This design was run with modified .lib files in place of the original ASAP7 PDK's. Gate delays, capacitances and power were changed (see the excerpt below), so these are not the results of the original ASAP7. The PDK's .lef, .gds and wire RC files are unchanged.

File: src/rtl/rn_alloc_ctrl_pkg.sv
// Shared types and helpers for the rename-stage allocation controller.
package rn_alloc_ctrl_pkg;

    localparam int PREG_NUM_DEF       = 64;
    localparam int AREG_NUM_DEF       = 32;
    localparam int RECOVER_CYCLES_DEF = 2;
    localparam int PREG_IDX_WIDTH     = $clog2(PREG_NUM_DEF);
    localparam int CNT_W_DEF          = $clog2(PREG_NUM_DEF + 1);

    typedef enum logic {
        RN_RUN,
        RN_RECOVER
    } rn_ctrl_state_e;

    function automatic logic [1:0] pop2(input logic [1:0] v);
        return {1'b0, v[0]} + {1'b0, v[1]};
    endfunction

endpackage

File: src/rtl/rn_alloc_ctrl_if.sv
// Rename-control handshake bundle; stats ports exist only with RN_ALLOC_CTRL_STATS_EN.
interface rn_alloc_ctrl_if #(
    parameter int CNT_W = 7
);
    logic [1:0]       inst_valid;
    logic [1:0]       need_preg;
    logic [1:0]       rob_space;
    logic             dp_stall;
    logic             rollback_en;
    logic [1:0]       retire_free;
    logic [1:0]       alloc_en;
    logic             rn_stall;
    logic [CNT_W-1:0] free_cnt;
    logic             fl_low;
    logic             recovering;
    logic             cnt_err;
`ifdef RN_ALLOC_CTRL_STATS_EN
    logic [31:0]      stall_cycles;
    logic [31:0]      preg_stall_cycles;

    modport master (
        output inst_valid, need_preg, rob_space, dp_stall, rollback_en, retire_free,
        input  alloc_en, rn_stall, free_cnt, fl_low, recovering, cnt_err,
        input  stall_cycles, preg_stall_cycles
    );
    modport slave (
        input  inst_valid, need_preg, rob_space, dp_stall, rollback_en, retire_free,
        output alloc_en, rn_stall, free_cnt, fl_low, recovering, cnt_err,
        output stall_cycles, preg_stall_cycles
    );
`else
    modport master (
        output inst_valid, need_preg, rob_space, dp_stall, rollback_en, retire_free,
        input  alloc_en, rn_stall, free_cnt, fl_low, recovering, cnt_err
    );
    modport slave (
        input  inst_valid, need_preg, rob_space, dp_stall, rollback_en, retire_free,
        output alloc_en, rn_stall, free_cnt, fl_low, recovering, cnt_err
    );
`endif
endinterface

File: src/rtl/rn_alloc_ctrl_free_counter.sv
// rn_free_counter: saturating free-register counter with rollback reload and sticky error.
module rn_free_counter #(
    parameter int CNT_W   = 7,
    parameter int MAX_CNT = 32
) (
    input  logic             clock,
    input  logic             reset,
    input  logic             reload,
    input  logic [1:0]       dec_n,
    input  logic [1:0]       inc_n,
    output logic [CNT_W-1:0] cnt,
    output logic             err
);
    localparam logic [CNT_W-1:0] MAX_V = CNT_W'(MAX_CNT);

    logic signed [CNT_W:0] sum;
    logic [CNT_W-1:0]      cnt_next;
    logic                  err_next;

    // One extra signed bit lets both underflow and overflow be seen before clamping.
    always_comb begin
        sum      = $signed({1'b0, cnt})
                 - $signed({{(CNT_W-1){1'b0}}, dec_n})
                 + $signed({{(CNT_W-1){1'b0}}, inc_n});
        cnt_next = sum[CNT_W-1:0];
        err_next = err;
        if (reload) begin
            cnt_next = MAX_V;
        end else if (sum < 0) begin
            cnt_next = '0;
            err_next = 1'b1;
        end else if (sum > $signed({1'b0, MAX_V})) begin
            cnt_next = MAX_V;
            err_next = 1'b1;
        end
    end

    always_ff @(posedge clock or posedge reset) begin
        if (reset) begin
            cnt <= MAX_V;
            err <= 1'b0;
        end else begin
            cnt <= cnt_next;
            err <= err_next;
        end
    end

endmodule

File: src/rtl/rn_alloc_ctrl.sv
// Rename allocation controller: stall/grant decision, recovery FSM and free count.
// Optional statistics counters are enabled with RN_ALLOC_CTRL_STATS_EN.
module rn_alloc_ctrl
    import rn_alloc_ctrl_pkg::*;
#(
    parameter int PREG_NUM       = PREG_NUM_DEF,
    parameter int AREG_NUM       = AREG_NUM_DEF,
    parameter int RECOVER_CYCLES = RECOVER_CYCLES_DEF,
    parameter int CNT_W          = $clog2(PREG_NUM + 1)
) (
    input logic            clock,
    input logic            reset,
    rn_alloc_ctrl_if.slave bus
);
    rn_ctrl_state_e state, state_next;
    logic [3:0]     rcnt, rcnt_next;
    logic [1:0]     npreg;
    logic [1:0]     ninst;
    logic           preg_short;
    logic           rob_short;

    always_ff @(posedge clock or posedge reset) begin
        if (reset) begin
            state <= RN_RUN;
            rcnt  <= '0;
        end else begin
            state <= state_next;
            rcnt  <= rcnt_next;
        end
    end

    // A rollback always (re)starts recovery, even when already recovering.
    always_comb begin
        state_next = state;
        rcnt_next  = rcnt;
        if (bus.rollback_en) begin
            state_next = RN_RECOVER;
            rcnt_next  = 4'(RECOVER_CYCLES);
        end else if (state == RN_RECOVER) begin
            rcnt_next = rcnt - 4'd1;
            if (rcnt <= 4'd1) begin
                state_next = RN_RUN;
                rcnt_next  = '0;
            end
        end
    end

    always_comb begin
        npreg          = pop2(bus.inst_valid & bus.need_preg);
        ninst          = pop2(bus.inst_valid);
        preg_short     = bus.free_cnt < {{(CNT_W-2){1'b0}}, npreg};
        rob_short      = bus.rob_space < ninst;
        bus.recovering = (state == RN_RECOVER);
        bus.rn_stall   = bus.recovering | bus.rollback_en | bus.dp_stall | preg_short | rob_short;
        bus.alloc_en   = bus.rn_stall ? 2'b00 : (bus.inst_valid & bus.need_preg);
        bus.fl_low     = bus.free_cnt < CNT_W'(2);
    end

    rn_free_counter #(
        .CNT_W   (CNT_W),
        .MAX_CNT (PREG_NUM - AREG_NUM)
    ) u_free_counter (
        .clock  (clock),
        .reset  (reset),
        .reload (bus.rollback_en),
        .dec_n  (pop2(bus.alloc_en)),
        .inc_n  (pop2(bus.retire_free)),
        .cnt    (bus.free_cnt),
        .err    (bus.cnt_err)
    );

`ifdef RN_ALLOC_CTRL_STATS_EN
    always_ff @(posedge clock or posedge reset) begin
        if (reset) begin
            bus.stall_cycles      <= '0;
            bus.preg_stall_cycles <= '0;
        end else begin
            if (bus.rn_stall && (bus.inst_valid != 2'b00) && (bus.stall_cycles != '1))
                bus.stall_cycles <= bus.stall_cycles + 32'd1;
            if (preg_short && (bus.preg_stall_cycles != '1))
                bus.preg_stall_cycles <= bus.preg_stall_cycles + 32'd1;
        end
    end
`endif

endmodule

File: src/flat_wrapper.sv
// flat-port wrapper written by rule: the top's interface ports become plain ports
module rn_alloc_ctrl_flat import rn_alloc_ctrl_pkg::*;
#(
    parameter int PREG_NUM       = PREG_NUM_DEF,
    parameter int AREG_NUM       = AREG_NUM_DEF,
    parameter int RECOVER_CYCLES = RECOVER_CYCLES_DEF,
    parameter int CNT_W          = $clog2(PREG_NUM + 1)
)
  (clock, reset, bus_inst_valid, bus_need_preg, bus_rob_space, bus_dp_stall, bus_rollback_en, bus_retire_free, bus_alloc_en, bus_rn_stall, bus_free_cnt, bus_fl_low, bus_recovering, bus_cnt_err);
  rn_alloc_ctrl_if #(.CNT_W(CNT_W)) bus_i ();
  input logic clock;
  input logic reset;
  input wire logic [$bits(bus_i.inst_valid)-1:0] bus_inst_valid;
  input wire logic [$bits(bus_i.need_preg)-1:0] bus_need_preg;
  input wire logic [$bits(bus_i.rob_space)-1:0] bus_rob_space;
  input wire logic [$bits(bus_i.dp_stall)-1:0] bus_dp_stall;
  input wire logic [$bits(bus_i.rollback_en)-1:0] bus_rollback_en;
  input wire logic [$bits(bus_i.retire_free)-1:0] bus_retire_free;
  output wire logic [$bits(bus_i.alloc_en)-1:0] bus_alloc_en;
  output wire logic [$bits(bus_i.rn_stall)-1:0] bus_rn_stall;
  output wire logic [$bits(bus_i.free_cnt)-1:0] bus_free_cnt;
  output wire logic [$bits(bus_i.fl_low)-1:0] bus_fl_low;
  output wire logic [$bits(bus_i.recovering)-1:0] bus_recovering;
  output wire logic [$bits(bus_i.cnt_err)-1:0] bus_cnt_err;
  assign bus_i.inst_valid = bus_inst_valid;
  assign bus_i.need_preg = bus_need_preg;
  assign bus_i.rob_space = bus_rob_space;
  assign bus_i.dp_stall = bus_dp_stall;
  assign bus_i.rollback_en = bus_rollback_en;
  assign bus_i.retire_free = bus_retire_free;
  assign bus_alloc_en = bus_i.alloc_en;
  assign bus_rn_stall = bus_i.rn_stall;
  assign bus_free_cnt = bus_i.free_cnt;
  assign bus_fl_low = bus_i.fl_low;
  assign bus_recovering = bus_i.recovering;
  assign bus_cnt_err = bus_i.cnt_err;
  rn_alloc_ctrl #(.PREG_NUM(PREG_NUM), .AREG_NUM(AREG_NUM), .RECOVER_CYCLES(RECOVER_CYCLES), .CNT_W(CNT_W)) u_core (.clock(clock), .reset(reset), .bus(bus_i));
endmodule
File: config.mk
export PLATFORM = asap7
export DESIGN_NAME = rn_alloc_ctrl_flat
export DESIGN_NICKNAME = d
export VERILOG_FILES = /design/src/rtl/rn_alloc_ctrl_pkg.sv /design/src/rtl/rn_alloc_ctrl_if.sv /design/src/rtl/rn_alloc_ctrl_free_counter.sv /design/src/rtl/rn_alloc_ctrl.sv /design/src/flat_wrapper.sv
export SDC_FILE = /design/constraint.sdc
export NUM_CORES = 1
export LEC_CHECK = 0
export ABC_AREA = 1
export BC_NLDM_LIB_FILES = /design/modified/asap7sc7p5t_AO_RVT_FF_nldm_211120.lib /design/modified/asap7sc7p5t_INVBUF_RVT_FF_nldm_220122.lib /design/modified/asap7sc7p5t_OA_RVT_FF_nldm_211120.lib /design/modified/asap7sc7p5t_SIMPLE_RVT_FF_nldm_211120.lib /design/modified/asap7sc7p5t_SEQ_RVT_FF_nldm_220123.lib
export BUFFER_PORTS_ARGS = -buffer_cell BUFx2_ASAP7_75t_R
export CORE_MARGIN = 1.5
export CORE_UTILIZATION = 57
export CORNER = BC
export CTS_BUF_LIST = BUFx4_ASAP7_75t_R
export DETAILED_ROUTE_END_ITERATION = 7
export GPL_TIMING_DRIVEN = 0
export PLACE_DENSITY_LB_ADDON = 0.3
export SYNTH_ARGS = -nofsm -noshare
export SYNTH_HDL_FRONTEND = slang
export SYNTH_HIERARCHICAL = 1
export SYNTH_MINIMUM_KEEP_SIZE = 0
export SYNTH_SLANG_ARGS = --single-unit
File: constraint.sdc
# times in ps, capacitances in fF
create_clock -name clock -period 410 [get_ports clock]
set_input_delay 61.5 -clock clock [delete_from_list [all_inputs] [get_ports clock]]
set_output_delay 61.5 -clock clock [all_outputs]
set_load 10 [all_outputs]
File: asap7_excerpts/config.mk
# From asap7/config.mk (excerpt)
# A value set with ?= is a default, which the design's own settings replace.
export DONT_USE_CELLS          = *x1p*_ASAP7* *xp*_ASAP7*
export DONT_USE_CELLS          += SDF* ICG*
export IO_PLACER_H             ?= M4
export IO_PLACER_V             ?= M5
export MIN_ROUTING_LAYER       ?= M2
export MIN_CLK_ROUTING_LAYER   ?= M4
export MAX_ROUTING_LAYER       ?= M7
File: asap7_excerpts/tech.lef
# From asap7/lef/asap7_tech_1x_201209.lef (excerpt)
LAYER M2
  TYPE ROUTING ;
  DIRECTION HORIZONTAL ;
  WIDTH 0.018 ;
  PITCH 0.045 0.036 ;
END M2
LAYER M3
  TYPE ROUTING ;
  DIRECTION VERTICAL ;
  PITCH 0.036 ;
  WIDTH 0.018 ;
END M3
LAYER M4
  TYPE ROUTING ;
  DIRECTION HORIZONTAL ;
  PITCH 0.048 ;
  WIDTH 0.024 ;
END M4
LAYER M5
  TYPE ROUTING ;
  DIRECTION VERTICAL ;
  PITCH 0.048 ;
  WIDTH 0.024 ;
END M5
LAYER M6
  TYPE ROUTING ;
  DIRECTION HORIZONTAL ;
  PITCH 0.064 ;
  WIDTH 0.032 ;
END M6
LAYER M7
  TYPE ROUTING ;
  DIRECTION VERTICAL ;
  PITCH 0.064 ;
  WIDTH 0.032 ;
  TYPE ROUTING ;
  DIRECTION VERTICAL ;
END M7
# From asap7/lef/asap7sc7p5t_28_R_1x_220121a.lef (excerpt)
SITE asap7sc7p5t
  CLASS CORE ;
  SIZE 0.054 BY 0.270 ;
END asap7sc7p5t
File: asap7_excerpts/setRC.tcl
# From asap7/setRC.tcl (excerpt)
# Resistance in kohm and capacitance in fF, per um of wire. Final timing uses extracted values instead.
set_layer_rc -layer M2 -resistance 4.62311E-02 -capacitance 1.84542E-01
set_layer_rc -layer M3 -resistance 3.63251E-02 -capacitance 1.53955E-01
set_layer_rc -layer M4 -resistance 2.03083E-02 -capacitance 1.89434E-01
set_layer_rc -layer M5 -resistance 1.93005E-02 -capacitance 1.71593E-01
set_layer_rc -layer M6 -resistance 1.18619E-02 -capacitance 1.76146E-01
set_layer_rc -layer M7 -resistance 1.25311E-02 -capacitance 1.47030E-01
set_wire_rc -signal -resistance 3.23151E-02 -capacitance 1.73323E-01
set_wire_rc -clock -resistance 5.13971E-02 -capacitance 1.44549E-01
File: asap7_excerpts/modified/cells.lib
/* Modified .lib (not the original ASAP7 values) */
/* Excerpt of the modified library that the flow read. It holds, for a selection of cell families,
   the type with the most instances after synthesis (run 1). Some cells of the worst setup path
   after layout (run 1) are included. Delay tables are given for some arcs of that path, cut to the
   rows and columns near its slews and loads. Of an arc's conditions, only those that set its delay
   on the path are kept. The other tables are samples, cut to their first index points. All files
   have the units and conditions of the first. Everything else is left out. */
/* /design/modified/asap7sc7p5t_AO_RVT_FF_nldm_211120.lib (modified) */
library (asap7sc7p5t_AO_RVT_FF_nldm_211120) {
  delay_model : table_lookup;
  capacitive_load_unit (1,ff);
  leakage_power_unit : "1pW";
  time_unit : "1ps";
  voltage_unit : "1V";
  nom_voltage : 0.77;
  lu_table_template (delay_template_7x7_x1) {
    variable_1 : input_net_transition;
    variable_2 : total_output_net_capacitance;
  }
  cell (AO21x2_ASAP7_75t_R) {
    area : 0.10206;
    pin (Y) {
      direction : output;
      function : "(A1 * A2) + (B)";
      timing () {
        related_pin : "A1";
        timing_sense : positive_unate;
        timing_type : combinational;
        cell_fall (delay_template_7x7_x1) {
          index_1 ("10, 20");
          index_2 ("2.88, 5.76, 11.52");
          values ( \
            "15.8021, 18.8567, 24.2163", \
            "18.127, 21.1693, 26.4022" \
          );
        }
      }
    }
    pin (A1) {
      direction : input;
      capacitance : 0.619635;
    }
    pin (A2) {
      direction : input;
      capacitance : 0.635558;
    }
    pin (B) {
      direction : input;
      capacitance : 0.635811;
    }
  }
  cell (AOI21x1_ASAP7_75t_R) {
    area : 0.11664;
    leakage_power () {
      value : 75.1371;
    }
    pin (Y) {
      direction : output;
      function : "(!A1 * !B) + (!A2 * !B)";
    }
    pin (A1) {
      direction : input;
      capacitance : 1.23979;
    }
    pin (A2) {
      direction : input;
      capacitance : 1.08977;
    }
    pin (B) {
      direction : input;
      capacitance : 1.24162;
    }
  }
}
/* /design/modified/asap7sc7p5t_INVBUF_RVT_FF_nldm_220122.lib (modified) */
library (asap7sc7p5t_INVBUF_RVT_FF_nldm_211120) {
  lu_table_template (delay_template_7x7_x1) {
    variable_1 : input_net_transition;
    variable_2 : total_output_net_capacitance;
  }
  cell (BUFx12f_ASAP7_75t_R) {
    area : 0.26244;
    leakage_power () {
      value : 412.269;
    }
    pin (Y) {
      direction : output;
      function : "A";
    }
    pin (A) {
      direction : input;
      capacitance : 3.17414;
    }
  }
  cell (BUFx3_ASAP7_75t_R) {
    area : 0.08748;
    pin (Y) {
      direction : output;
      function : "A";
      timing () {
        related_pin : "A";
        timing_sense : positive_unate;
        timing_type : combinational;
        cell_rise (delay_template_7x7_x1) {
          index_1 ("20, 40");
          index_2 ("1.44, 2.88, 5.76");
          values ( \
            "12.0274, 13.2962, 15.4997", \
            "14.7417, 16.0577, 18.286" \
          );
        }
      }
    }
    pin (A) {
      direction : input;
      capacitance : 0.846086;
    }
  }
  cell (INVx1_ASAP7_75t_R) {
    area : 0.04374;
    leakage_power () {
      value : 26.093;
    }
    pin (Y) {
      direction : output;
      function : "!A";
    }
    pin (A) {
      direction : input;
      capacitance : 0.820459;
    }
  }
  cell (INVx4_ASAP7_75t_R) {
    area : 0.08748;
    pin (Y) {
      direction : output;
      function : "!A";
      timing () {
        related_pin : "A";
        timing_sense : negative_unate;
        timing_type : combinational;
        cell_fall (delay_template_7x7_x1) {
          index_1 ("20, 40");
          index_2 ("2.88, 5.76");
          values ( \
            "7.2727, 10.1433", \
            "9.09987, 12.9778" \
          );
        }
      }
    }
    pin (A) {
      direction : input;
      capacitance : 3.11196;
    }
  }
}
/* /design/modified/asap7sc7p5t_OA_RVT_FF_nldm_211120.lib (modified) */
library (asap7sc7p5t_OA_RVT_FF_nldm_211120) {
  lu_table_template (delay_template_7x7_x1) {
    variable_1 : input_net_transition;
    variable_2 : total_output_net_capacitance;
  }
  cell (OAI21x1_ASAP7_75t_R) {
    area : 0.11664;
    leakage_power () {
      value : 85.1644;
    }
    pin (Y) {
      direction : output;
      function : "(!A1 * !A2) + (!B)";
      timing () {
        related_pin : "B";
        timing_sense : negative_unate;
        timing_type : combinational;
        when : "(!A1 * A2)";
        cell_fall (delay_template_7x7_x1) {
          index_1 ("5, 10, 20");
          index_2 ("0.72, 1.44, 2.88");
          values ( \
            "6.41503, 7.94793, 10.8912", \
            "7.78411, 9.36725, 12.2977", \
            "9.66994, 11.7389, 15.2334" \
          );
        }
      }
    }
    pin (A1) {
      direction : input;
      capacitance : 1.51184;
    }
    pin (A2) {
      direction : input;
      capacitance : 1.31628;
    }
    pin (B) {
      direction : input;
      capacitance : 1.68225;
    }
  }
}
/* /design/modified/asap7sc7p5t_SIMPLE_RVT_FF_nldm_211120.lib (modified) */
library (asap7sc7p5t_SIMPLE_RVT_FF_nldm_250407) {
  lu_table_template (delay_template_7x7) {
    variable_1 : input_net_transition;
    variable_2 : total_output_net_capacitance;
  }
  power_lut_template (power_template_7x7) {
    variable_1 : input_transition_time;
    variable_2 : total_output_net_capacitance;
  }
  cell (AND2x2_ASAP7_75t_R) {
    area : 0.08748;
    cell_leakage_power : 83.1644;
    leakage_power () {
      value : 83.1644;
    }
    pin (Y) {
      direction : output;
      function : "(A * B)";
      timing () {
        related_pin : "A";
        timing_sense : positive_unate;
        timing_type : combinational;
        cell_rise (delay_template_7x7) {
          index_1 ("5, 10");
          index_2 ("1.44, 2.88, 5.76");
          values ( \
            "17.2986, 20.2606, 25.3701", \
            "18.4532, 21.4124, 26.5152" \
          );
        }
      }
    }
    pin (A) {
      direction : input;
      capacitance : 0.831325;
    }
    pin (B) {
      direction : input;
      capacitance : 0.848206;
    }
  }
  cell (FAx1_ASAP7_75t_R) {
    area : 0.20412;
    cell_leakage_power : 114.89;
    leakage_power () {
      value : 114.89;
    }
    pin (CON) {
      direction : output;
      function : "(!A * !B) + (!A * !CI) + (!B * !CI)";
    }
    pin (SN) {
      direction : output;
      function : "(A * B * !CI) + (A * !B * CI) + (!A * B * CI) + (!A * !B * !CI)";
      timing () {
        related_pin : "CON";
        timing_sense : negative_unate;
        timing_type : combinational_rise;
        when : "(!A * !B * CI)";
        cell_rise (delay_template_7x7) {
          index_1 ("20, 40, 80");
          index_2 ("0.72, 1.44");
          values ( \
            "13.7193, 17.2805", \
            "17.8171, 22.5276", \
            "23.3608, 29.5697" \
          );
        }
      }
    }
    pin (A) {
      direction : input;
      capacitance : 2.30891;
    }
    pin (B) {
      direction : input;
      capacitance : 2.53344;
    }
    pin (CI) {
      direction : input;
      capacitance : 1.86596;
    }
  }
  cell (NAND2x1_ASAP7_75t_R) {
    area : 0.08748;
    cell_leakage_power : 51.8462;
    leakage_power () {
      value : 51.8462;
    }
    pin (Y) {
      direction : output;
      function : "(!A) + (!B)";
      timing () {
        related_pin : "A";
        timing_sense : negative_unate;
        timing_type : combinational;
        cell_fall (delay_template_7x7) {
          index_1 ("5, 10, 20");
          index_2 ("0.72, 1.44, 2.88");
          values ( \
            "5.27242, 6.66737, 9.39663", \
            "6.06985, 7.61854, 10.3844", \
            "7.09715, 8.88358, 12.0405" \
          );
        }
      }
    }
    pin (A) {
      direction : input;
      capacitance : 1.38109;
    }
    pin (B) {
      direction : input;
      capacitance : 1.3831;
    }
  }
  cell (NOR2x1_ASAP7_75t_R) {
    area : 0.08748;
    cell_leakage_power : 62.3871;
    leakage_power () {
      value : 62.3871;
    }
    pin (Y) {
      direction : output;
      function : "(!A * !B)";
      internal_power () {
        related_pin : "B";
        rise_power (power_template_7x7) {
          index_1 ("5, 10");
          index_2 ("0.72, 1.44, 2.88");
          values ( \
            "0.396288, 0.405447, 0.412812", \
            "0.386106, 0.393701, 0.40371" \
          );
        }
      }
    }
    pin (A) {
      direction : input;
      capacitance : 1.10033;
    }
    pin (B) {
      direction : input;
      capacitance : 1.11523;
    }
  }
  cell (NOR3x2_ASAP7_75t_R) {
    area : 0.2916;
    pin (Y) {
      direction : output;
      function : "(!A * !B * !C)";
      timing () {
        related_pin : "C";
        timing_sense : negative_unate;
        timing_type : combinational;
        cell_rise (delay_template_7x7) {
          index_1 ("5, 10, 20");
          index_2 ("1.44, 2.88");
          values ( \
            "5.96911, 7.28471", \
            "6.72218, 8.05407", \
            "7.73267, 9.19454" \
          );
        }
      }
    }
    pin (A) {
      direction : input;
      capacitance : 2.92947;
    }
    pin (B) {
      direction : input;
      capacitance : 2.86379;
    }
    pin (C) {
      direction : input;
      capacitance : 2.6582;
    }
  }
  cell (OR4x1_ASAP7_75t_R) {
    area : 0.10206;
    cell_leakage_power : 50.5347;
    leakage_power () {
      value : 50.5347;
    }
    pin (Y) {
      direction : output;
      function : "(A) + (B) + (C) + (D)";
      timing () {
        related_pin : "A";
        timing_sense : positive_unate;
        timing_type : combinational;
        cell_rise (delay_template_7x7) {
          index_1 ("5, 10, 20");
          index_2 ("0.72, 1.44, 2.88");
          values ( \
            "12.7878, 15.4281, 20.3798", \
            "14.6149, 17.2584, 22.2246", \
            "17.1336, 19.8298, 24.8383" \
          );
        }
      }
    }
    pin (A) {
      direction : input;
      capacitance : 0.637222;
    }
    pin (B) {
      direction : input;
      capacitance : 0.595236;
    }
    pin (C) {
      direction : input;
      capacitance : 0.593964;
    }
    pin (D) {
      direction : input;
      capacitance : 0.61153;
    }
  }
  cell (TIEHIx1_ASAP7_75t_R) {
    area : 0.04374;
    cell_leakage_power : 1.04646;
    leakage_power () {
      value : 1.04646;
    }
    pin (H) {
      direction : output;
      function : "1";
    }
  }
  cell (XOR2x2_ASAP7_75t_R) {
    area : 0.16038;
    cell_leakage_power : 209.768;
    leakage_power () {
      value : 209.768;
    }
    pin (Y) {
      direction : output;
      function : "(A * !B) + (!A * B)";
      timing () {
        related_pin : "A";
        timing_sense : non_unate;
        timing_type : combinational;
        cell_rise (delay_template_7x7) {
          index_1 ("5, 10, 20");
          index_2 ("1.44, 2.88");
          values ( \
            "15.9602, 17.7464", \
            "16.974, 18.7631", \
            "18.7372, 20.5278" \
          );
        }
      }
      internal_power () {
        related_pin : "B";
        rise_power (power_template_7x7) {
          index_1 ("5, 10");
          index_2 ("1.44, 2.88, 5.76");
          values ( \
            "1.02391, 1.0346, 1.05224", \
            "1.01421, 1.02707, 1.04103" \
          );
        }
      }
    }
    pin (A) {
      direction : input;
      capacitance : 1.08545;
    }
    pin (B) {
      direction : input;
      capacitance : 1.1791;
    }
  }
}
/* /design/modified/asap7sc7p5t_SEQ_RVT_FF_nldm_220123.lib (modified) */
library (asap7sc7p5t_SEQ_RVT_FF_nldm_220123) {
  lu_table_template (delay_template_7x7) {
    variable_1 : input_net_transition;
    variable_2 : total_output_net_capacitance;
  }
  power_lut_template (passive_power_template_7x1) {
    variable_1 : input_transition_time;
  }
  cell (DFFASRHQNx1_ASAP7_75t_R) {
    area : 0.37908;
    leakage_power () {
      value : 137.283;
    }
    pin (QN) {
      direction : output;
      function : "IQN";
      timing () {
        related_pin : "CLK";
        timing_sense : non_unate;
        timing_type : rising_edge;
        cell_fall (delay_template_7x7) {
          index_1 ("10, 20");
          index_2 ("2.88, 5.76, 11.52");
          values ( \
            "61.334, 73.5646, 93.2943", \
            "64.8959, 77.1271, 96.8534" \
          );
        }
      }
    }
    pin (CLK) {
      direction : input;
      capacitance : 0.52831;
      internal_power () {
        when : "(!D * !RESETN * !SETN * !QN)";
        rise_power (passive_power_template_7x1) {
          index_1 ("5, 10, 20");
          values ( \
            "0.25422, 0.250542, 0.246979" \
          );
        }
      }
    }
    pin (D) {
      direction : input;
      capacitance : 0.6546;
    }
    pin (RESETN) {
      direction : input;
      capacitance : 0.843054;
    }
    pin (SETN) {
      direction : input;
      capacitance : 1.22268;
    }
    ff (IQN,IQNN) {
      clear : "!SETN";
      clocked_on : "CLK";
      next_state : "!D";
      preset : "!RESETN";
    }
  }
}
The following results are with the modified .lib, not the original.
The excerpt's cells in the synthesized netlist (run 1):

Cells by type
* NOR2x1: number 25, area of all instances 2.187 um^2
* INVx1: number 21, area of all instances 0.919 um^2
* DFFASRHQNx1: number 12, area of all instances 4.549 um^2
* XOR2x2: number 8, area of all instances 1.283 um^2
* AOI21x1: number 7, area of all instances 0.816 um^2
* NAND2x1: number 6, area of all instances 0.525 um^2
* NOR3x2: number 5, area of all instances 1.458 um^2
* OAI21x1: number 5, area of all instances 0.583 um^2
* AND2x2: number 5, area of all instances 0.437 um^2
* FAx1: number 2, area of all instances 0.408 um^2
* AO21x2: number 2, area of all instances 0.204 um^2
* TIEHIx1: number 2, area of all instances 0.087 um^2
* BUFx12f: number 1, area of all instances 0.262 um^2
* OR4x1: number 1, area of all instances 0.102 um^2
* INVx4: number 1, area of all instances 0.087 um^2
* types not in the excerpt (15): number 45, area of all instances 5.570 um^2
* all cells: number 148, area of all instances 19.479 um^2

Cell delays on the worst setup path of the routed design (run 1):

With extracted wires. A load is pins plus wire; the timer also models wire resistance, so a delay can differ from the table's value at that load.

* kind: flip-flop to flip-flop
* clock arrival at the launching flip-flop: 27.6 ps

Arc by arc
* DFFASRHQNx1: arc CLK to QN, edge in and out rise to fall, input wire delay 0.0 ps, input transition 10.0 ps, output load 8.00 fF, arc delay 81.0 ps, arrival at the output 108.7 ps
* INVx4: arc A to Y, edge in and out fall to rise, input wire delay 0.3 ps, input transition 67.4 ps, output load 6.01 fF, arc delay 19.2 ps, arrival at the output 128.2 ps
* NOR2x1: arc B to Y, edge in and out rise to fall, input wire delay 0.4 ps, input transition 24.1 ps, output load 3.28 fF, arc delay 11.6 ps, arrival at the output 140.1 ps
* NAND3x2: arc C to Y, edge in and out fall to rise, input wire delay 0.2 ps, input transition 15.3 ps, output load 7.07 fF, arc delay 20.7 ps, arrival at the output 161.1 ps
* INVx4: arc A to Y, edge in and out rise to fall, input wire delay 0.5 ps, input transition 29.9 ps, output load 3.53 fF, arc delay 8.8 ps, arrival at the output 170.3 ps
* NOR3x2: arc C to Y, edge in and out fall to rise, input wire delay 0.4 ps, input transition 11.6 ps, output load 2.64 fF, arc delay 7.9 ps, arrival at the output 178.7 ps
* FAx1: arc B to CON, edge in and out rise to fall, input wire delay 0.2 ps, input transition 14.1 ps, output load 5.71 fF, arc delay 37.4 ps, arrival at the output 216.3 ps
* FAx1: arc CON to SN, edge in and out fall to rise, input wire delay 0.0 ps, input transition 69.2 ps, output load 1.07 fF, arc delay 24.6 ps, arrival at the output 240.9 ps
* BUFx3: arc A to Y, edge in and out rise to rise, input wire delay 0.1 ps, input transition 36.5 ps, output load 4.69 fF, arc delay 16.6 ps, arrival at the output 257.6 ps
* FAx1: arc B to CON, edge in and out rise to fall, input wire delay 0.8 ps, input transition 11.0 ps, output load 2.47 fF, arc delay 22.6 ps, arrival at the output 281.0 ps
* FAx1: arc CON to SN, edge in and out fall to rise, input wire delay 0.0 ps, input transition 36.4 ps, output load 0.94 fF, arc delay 18.5 ps, arrival at the output 299.4 ps
* BUFx3: arc A to Y, edge in and out rise to rise, input wire delay 0.1 ps, input transition 30.7 ps, output load 2.02 fF, arc delay 13.9 ps, arrival at the output 313.4 ps
* INVx1: arc A to Y, edge in and out rise to fall, input wire delay 0.3 ps, input transition 6.4 ps, output load 1.40 fF, arc delay 6.8 ps, arrival at the output 320.5 ps
* NOR2x1: arc B to Y, edge in and out fall to rise, input wire delay 0.2 ps, input transition 9.2 ps, output load 1.49 fF, arc delay 6.2 ps, arrival at the output 326.9 ps
* NAND2x1: arc A to Y, edge in and out rise to fall, input wire delay 0.1 ps, input transition 8.5 ps, output load 2.68 fF, arc delay 9.5 ps, arrival at the output 336.5 ps
* NOR2x2: arc B to Y, edge in and out fall to rise, input wire delay 0.4 ps, input transition 15.0 ps, output load 1.71 fF, arc delay 5.9 ps, arrival at the output 342.8 ps
* OAI21x1: arc B to Y, edge in and out rise to fall, input wire delay 0.1 ps, input transition 7.3 ps, output load 1.88 fF, arc delay 9.5 ps, arrival at the output 352.3 ps
* AO21x2: arc A1 to Y, edge in and out fall to fall, input wire delay 0.1 ps, input transition 13.4 ps, output load 3.21 fF, arc delay 16.8 ps, arrival at the output 369.2 ps
* BUFx12f: arc A to Y, edge in and out fall to fall, input wire delay 0.2 ps, input transition 9.5 ps, output load 15.16 fF, arc delay 12.0 ps, arrival at the output 381.5 ps
* NOR3x2: arc A to Y, edge in and out fall to rise, input wire delay 1.0 ps, input transition 9.5 ps, output load 0.80 fF, arc delay 4.7 ps, arrival at the output 387.2 ps

* arrival time: 387.3 ps
* data required time: 420.6 ps
* path slack: 33.3 ps

The following results are with the modified .lib, not the original.
==> summary by stage, run 1 <==
Yosys
In this run the cell area of the synthesized design comes to 19.5 um2. The commonest cells after synthesis are NOR2x1 (25), INVx1 (21), DFFASRHQNx1 (12). Counting distinct cell types in the post-synthesis netlist gives 30.

The flip-flop and latch count after synthesis is 12. Yosys attributes the largest share of cell area to DFFASRHQNx1 (23%), NOR2x1 (11%), NOR3x2 (7.5%). Synthesis produced a netlist whose cell count is approximately 150. The number of warning messages in the yosys log is 34.

The most instantiated library cell after synthesis is NOR2x1. The share of synthesized area in the top cell type comes to 0.234. For this run, the register share of the synthesized area comes to 0.234. After synthesis, the share of flip-flops with an asynchronous set or reset is 1.00. In the synthesized netlist the dominant register cell turns out to be DFFASRHQNx1.

A synthesized cell averages 0.132 um2. The synthesized design spends more area on one cell type than any other, namely DFFASRHQNx1.

Setup path
The critical path endpoint category is a register. The worst setup path is launched from a register. The reg-to-reg endpoint is u_core/u_free_counter/cnt[0]. The launch point of the worst reg-to-reg path is u_core/u_free_counter/cnt[2]. The depth of the worst register-to-register path is 17. The worst stage delay on the critical path is 81 ps.

The kind of critical path is reg -> reg. The most critical setup path has its endpoint at u_core/u_free_counter/cnt[0]. Setup slack on the worst reg-to-reg path comes out at 33 ps. The worst path required time is 421 ps. For the worst setup path, the data arrival time is 387 ps. The beginning of the critical path is u_core/u_free_counter/cnt[2].

The maximum fanout count along the critical path is 6. The cell class contributing the biggest share of worst-path delay is adder cells. The slowest stage of the critical path is the DFFASRHQNx1 cell. The number of buffers and inverters on the critical path is 6. Walking the worst path, the cells encountered are INVx4 > NOR2x1 > NAND3x2 > INVx4 > NOR3x2 > FAx1 > BUFx3 > FAx1 > BUFx3 > INVx1 > NOR2x1 > NAND2x1 > NOR2x2 > OAI21x1 > AO21x2 > BUFx12f > NOR3x2. The path length in cells of the critical path is 17.

Cells and area
The count of antenna diodes in the layout is 0. In the final layout, the multi-input gates occupy 13.1 um2. Of the cells placed in the final design, the portion with a size suffix greater than 1 is 0.431.

The layout overhead on the synthesized area is 21.9%. The filler cells instantiated in the layout total 189. The number of nets in the layout is 203.

The flip-flop and latch area is approximately 4.5 um2. The end-of-flow core utilization is 0.718.

Outcome
The run finished with clean final reports.

Detailed routing
The first-pass iteration count of the detailed router is 2. The average detailed-routed wire length per instance is 1.33 um. For this run, design rule violations remaining after detail routing come to 0. The total routed wirelength is between 300 and 400 um. Across all layers, the routed design uses about 1200 vias. Once detail routing completed, the nets flagged for antenna violations numbered 0. In the routed layout, each cell is associated on average with a via count of 5.26. The first routing iteration left 12 violations.

Clock network
The TritonCTS buffer count is 3. The clock transition time at the flip-flop clock pins of the worst setup and hold paths is 10 ps. The number of hold buffers added after CTS was 0.

The clock reaches the later pin of the worst-skew pair after 28 ps. The root buffer cell chosen for the clock tree is BUFx4. The number of buffers on the longest clock path is 2. In this run the number of H-tree levels came out at 1. CTS saw 12 sinks. TritonCTS built the clock tree.

Global route
The number of global-route vias before repair was 1300. The global-route total usage across every layer is 0.0538. The first global-routing pass estimated 554 um of wire. The sum of overflow across all layers after global routing is 0. The maximum number of pins on one net before global-route repair is 8.

STA
Dividing the final minimum period by the clock period gives 0.919. Timing would allow up to around 2.7 GHz. Counting I/O delays and the setup requirement, the final critical path takes approximately 380 ps. Setup violations remaining at the end of the flow were counted as 0. Setup repair after global routing left no endpoint under its margin.

The number of failing hold endpoints at the final stage is 0. The slew at the pin closest to its max-slew limit is 89.1 ps. The relative max-transition margin is 0.721. The final-report max-slew violation count is 0. The clock skew is roughly 1.3 ps.

Power
For this design the ratio of total power to cell area is between 20000 and 25000 nW/um2. The share of power burned in combinational logic is 0.803. In this run the power spent charging and discharging nets is 0.281 mW. Power comes to 0.488 mW. The share of total power dissipated in sequential elements is 0.128. The share of total power dissipated in the clock network is 0.069. The analysis attributes to cell leakage a power of between 10 and 15 nW. VDD sags by at most 0.0163 V. Of the total power, the share spent switching nets is 0.577. The cell-internal power is roughly 0.21 mW.

Placed design
Input and output buffers added on the ports amount to 23. The detailed-placement wirelength estimate is 280 um. The congestion estimate from routability-driven global placement came to between 0.4 and 0.5.

Job
The max-cap violation count is 0.

Floorplanning
The floorplan step set the die height to about 8.8 um. In this run the horizontal extent of the chip is roughly 8.8 um. The initial utilization of the core area, before any placement, comes to 0.589. The count of boundary I/O pins is 25. The die covers 78.2 um2. The total area inside the core boundary comes to 33.1 um2. In this run the core area contains 21 standard-cell rows.

Hold path
The tightest min-delay check is of the in -> async type.
[per-stage QoR]
stage                     hold slack, ps  TNS, ps  worst slack, ps  cells  area (um2)
final                               31.5        0             33.3    230        23.7
after global routing                33.1        0             16.8    230        23.7
after CTS                           31.4        0             3.20    229        23.6
after detailed placement            47.9    -64.4            -13.1    223        23.1
after global placement              45.6    -24.0            -6.58    223        23.1
after floorplan                     43.4    -66.9            -12.6    158        20.2
[cell families after synthesis]
family / share of synthesized area
simple gates: 0.418
buf+inv: 0.102
compound gates: 0.119
xor+xnor: 0.0996
flops: 0.234
other cells: 0.00674
fa+ha+maj: 0.0210
[layout make-up]
class | instances | area share
Timing Repair Buffer | 26 | 0.0817
Inverter | 30 | 0.0651
Clock inverter | 1 | 0.00184
Buffer | 3 | 0.0203
Tie cell | 13 | 0.0240
Tap cell | 42 | 0.0516
Clock buffer | 3 | 0.0129
Sequential cell | 12 | 0.192
Multi-Input combinational cell | 100 | 0.551
[timing repair]
| item | in CTS | in global routing |
|---|---|---|
| endpoints found under the setup margin | 6 | 6 |
| pin swaps | 1 | 0 |
| endpoints found under the hold margin | 0 | 0 |
| setup buffers | 2 | 1 |
| gates resized for setup | 0 | 0 |
[worst min path at each step]
stage | end | slack [ps]
after CTS | u_core/rcnt[0] | 31
after global routing | u_core/rcnt[0] | 33
final | u_core/rcnt[0] | 31
after detailed placement | u_core/rcnt[3] | 48
after global placement | u_core/rcnt[3] | 46
after floorplan | u_core/rcnt[3] | 43
[power groups by stage]
stage                     logic, mW  clock network [mW]  registers (mW)
after global placement        0.375                   0          0.0625
final                         0.392              0.0335          0.0626
after detailed placement      0.381                   0          0.0631
after CTS                     0.390              0.0337          0.0626
after floorplan               0.347                   0          0.0611
after global routing          0.408              0.0351          0.0634
[sequential cells by signal, indices dropped and copies added (netlist names)]
signal and cells:
u_core/bus.recovering 1, u_core/rcnt 4, u_core/u_free_counter/cnt 6, u_core/u_free_counter/err 1
[cells in the final DEF, fill, tap and decap left out]
cell type / count
XOR2x2: 8
NOR2x2: 9
NAND3x2: 1
OA21x2: 1
OAI21x1: 5
NAND2x1: 6
DFFASRHQNx1: 12
XNOR2x2: 3
NOR3x2: 6
BUFx3: 3
NOR3x1: 8
INVx3: 2
BUFx12f: 1
TIELOx1: 1
INVx2: 6
AOI211x1: 1
AO21x2: 2
INVx4: 2
NAND2x2: 3
OR2x2: 1
NOR2x1: 25
BUFx2: 24
INVx1: 21
AO21x1: 5
BUFx6f: 1
AOI21x1: 7
FAx1: 2
BUFx4: 3
OR4x1: 1
AND2x2: 5
XOR2x1: 1
TIEHIx1: 12
[layer usage]
layer,wire (um),up-vias,GRT usage
M6,0,0,0
M1,-,500,-
M2,112,645,0.116
M5,19,0,0.0277
M4,16,17,0.00686
M3,158,48,0.110
M7,0,-,0
(Power assumes the default switching activity.)
==> run 2, diff against run 1 <==
Settings changed: CORE_UTILIZATION 57 to 50.
The following results are with the modified .lib, not the original.
==> summary by stage, run 2 (synthesized netlist as in run 1, its figures left out) <==
Power
The portion of total power attributed to sequential cells is 0.128 (about the same). The leakage component of the power is 13.0 nW (+0.54%). The largest voltage drop on the vdd net is 0.00795 V (-51%). The share of power burned in combinational logic is 0.804 (about the same). The reported net switching power is 0.279 mW (-0.65%).

The switching share of power is 0.572 (-0.00431). The power per standard cell area is 20400 nW/um2 (-0.52%). The power share of the clock group is 0.068 (about the same). The cell-internal power is 0.209 mW (+1.1%).

Floorplanning
The area of the die is 85.4 um2 (+9.2%). The count of boundary I/O pins is 25 (unchanged). The initial standard-cell utilization of the core is 0.528 (-0.0610). The height of the die is 9.24 um (+4.5%). The core box area is 36.9 um2 (+12%).

The die extent in x is 9.24 um (+4.5%). The row count was 22 (+4.8%).

STA
The total negative slack was 0 ps (unchanged). The time the final worst path needs with I/O delays and setup was 374 ps (-2.34 ps). The final-report max-slew violation count is 0 (unchanged).

The fmax is 2.67 GHz (+0.62%). The number of failing hold endpoints at the final stage is 0 (unchanged). The number of failing setup endpoints in the final timing report is 0 (unchanged). The slew at the pin closest to its max-slew limit was 90.5 ps (+1.33 ps). Setup repair after global routing left no endpoint under its margin.

The worst hold-check slack is 29.8 ps (-1.69 ps). The relative max-transition margin is 0.717 (-0.00415). The worst setup margin is 35.6 ps (+2.34 ps). The final cycle utilization of the critical path is 0.913 (-0.00570). The clock skew is 1.44 ps (+0.130 ps).

Placed design
The count of buffers inserted at the top-level ports came to 23 (unchanged). The detailed-placement wirelength estimate was 280 um (about the same). The worst slack after detailed placement is -17.4 ps (-4.31 ps). The final estimated routing congestion in global placement came to 0.480 (+3.1%). The number of placed instances with taps included came to 225 (+0.90%).

The placed standard-cell area is 23.2 um2 (+0.25%).

Global route
The maximum number of pins on one net before global-route repair is 8 (unchanged). The number of global-route vias before repair came to 1290 (-0.77%). The global-route wire length before repair is 535 um (-3.4%). The sum of overflow across all layers after global routing is 0 (unchanged). The global-route total usage across every layer is 0.0470 (-0.00685).

Detailed routing
The number of violations reported at the end of detailed-routing iteration 0 is 9 (-3). The total routed wirelength was 307 um (+0.33%). The number of nets still failing antenna checks after routing is 0 (unchanged). The wire length on M4 is 16 um (unchanged). The amount of wire on M3 after detailed routing is 162 um (+2.5%). The first-pass iteration count of the detailed router is 2 (unchanged).

The total vias in the final route was 1254 (+3.6%). The wire length the detailed router placed on M2 was 113 um (+0.89%). The residual DRC count is 0 (unchanged).

The mean number of vias per cell is 5.38 (+2.3%). The average detailed-routed wire length per instance is 1.32 um (-0.96%).

Outcome
The run finished with clean final reports.

Cells and area
The most common library cell in the layout ignoring fill and taps is NOR2x1. The number of standard cells in the final layout excluding fillers is 233 (+1.3%). The largest registers in the layout are u_core/u_free_counter/cnt (6), u_core/rcnt (4).

The number of flip-flops in the largest register is 6 (unchanged). The number of nets in the layout is 204 (+0.49%). The register with the most flip-flops in the final layout is u_core/u_free_counter/cnt. Leaving out fill and tap cells, the most frequent cells in the layout are NOR2x1 (25), BUFx2 (24), INVx1 (21).

The total non-filler cell area in the finished layout was 23.9 um2 (+0.61%). The share of layout cells above drive strength 1 came to 0.434 (+0.00301). From synthesis to final layout, the design area changed by 22.6%. The count of antenna diodes in the layout came to 0 (unchanged).

Clock network
The CTS tree is built. The TritonCTS buffer count was 3 (unchanged). The clock transition time at the flip-flop clock pins of the worst setup and hold paths is 10 ps (about the same). The CTS sink count was 12 (unchanged). The later-pin clock latency in the skew report is 28 ps (about the same). The CTS root buffer is BUFx4. The number of buffers on the longest clock path was 2 (unchanged).

The count of hold-fix buffers inserted at cts is 0 (unchanged). The number of levels the H-tree was split into is 1 (unchanged).

Setup path
The cell class contributing the biggest share of worst-path delay is adder cells. The kind of critical path is reg -> reg. The worst stage delay on the critical path is 81 ps (about the same).

Walking the worst path, the cells encountered are INVx4 > NOR2x1 > NAND3x2 > INVx4 > NOR3x2 > FAx1 > BUFx3 > FAx1 > BUFx3 > INVx1 > NOR2x1 > NAND2x1 > NOR2x2 > OAI21x1 > AO21x2 > BUFx12f > NOR3x2. The critical path endpoint category is a register. STA classifies the critical path startpoint as a register. The data arrival time at the worst-slack endpoint came to 385 ps (-2 ps). The slowest stage of the critical path belongs to the cell DFFASRHQNx1. The worst path required time is 421 ps (about the same). The number of buffers and inverters on the critical path is 6 (unchanged). The maximum fanout count along the critical path is 6 (unchanged).

Hold path
The path category of the worst min-delay check is in -> async.

Job
The max-cap violation count is 0 (unchanged).
==> run 2: changes by cell type in the layout (fill, tap and decap cells not counted) <==
| cell | previous run | this run |
|---|---|---|
| BUFx3 | 3 | 4 |
==> run 2: worst paths after layout <==
check,start,to,slack (ps),cells past startpoint
hold reg to reg,u_core/rcnt[3],u_core/rcnt[3],48,1
hold / removal,reset,u_core/rcnt[2],30,2
setup / recovery,u_core/u_free_counter/cnt[2],u_core/u_free_counter/cnt[0],36,17
min in group clock,bus_rollback_en,u_core/rcnt[3],43,2
max in group asynchronous,reset,u_core/u_free_counter/cnt[5],341,2
setup reg to reg,u_core/u_free_counter/cnt[2],u_core/u_free_counter/cnt[0],36,17
==> run 2: final cells by class <==
| cell class | count | area (um2) |
|---|---|---|
| inverter | 30 | 1.55 |
| buffer | 3 | 0.481 |
| clock inverter | 1 | 0.0437 |
| clock buffer | 3 | 0.306 |
| timing repair buffer | 27 | 2.03 |
| fill | 206 | 13.0 |
| sequential | 12 | 4.55 |
| multi-input combinational | 100 | 13.1 |
| tie | 13 | 0.569 |
| tap | 44 | 1.28 |
==> run 2: repair_timing <==
item                                    CTS  global route
resized for setup                         0             0
setup buffers                             2             2
endpoints found under the setup margin    6             5
gates cloned                              0             0
pin swaps                                 1             0
endpoints found under the hold margin     0             0
==> run 2: per-layer routing <==
layer  part of all wire  track usage
M2                 0.37       0.0950
M3                 0.53        0.100
M4                0.052       0.0103
M5                0.046       0.0219
M6                    0            0
M7                    0            0
==> run 2: metrics by stage <==
step           utilization  power [mW]
5_1_grt              0.647       0.507
3_5_place_dp         0.628       0.444
4_1_cts              0.643       0.486
3_3_place_gp         0.628       0.438
2_1_floorplan            -       0.408
6_report             0.647       0.488
==> run 2: power groups by stage <==
stage / clock, mW / sequential (mW) / combinational (mW)
floorplan: 0 / 0.0611 / 0.347
global placement: 0 / 0.0625 / 0.375
detailed placement: 0 / 0.0631 / 0.381
CTS: 0.0336 / 0.0625 / 0.390
global route: 0.0350 / 0.0634 / 0.409
finish: 0.0331 / 0.0624 / 0.393
==> run 2: worst reg2reg max path, stage delays in order (launching register included) <==
cell and delay, ps:
DFFASRHQNx1 81, INVx4 20, NOR2x1 12, NAND3x2 21, INVx4 10, NOR3x2 8
FAx1 62, BUFx3 16, FAx1 42, BUFx3 14, INVx1 7, NOR2x1 6
NAND2x1 9, NOR2x2 6, OAI21x1 10, AO21x2 17, BUFx12f 12, NOR3x2 6
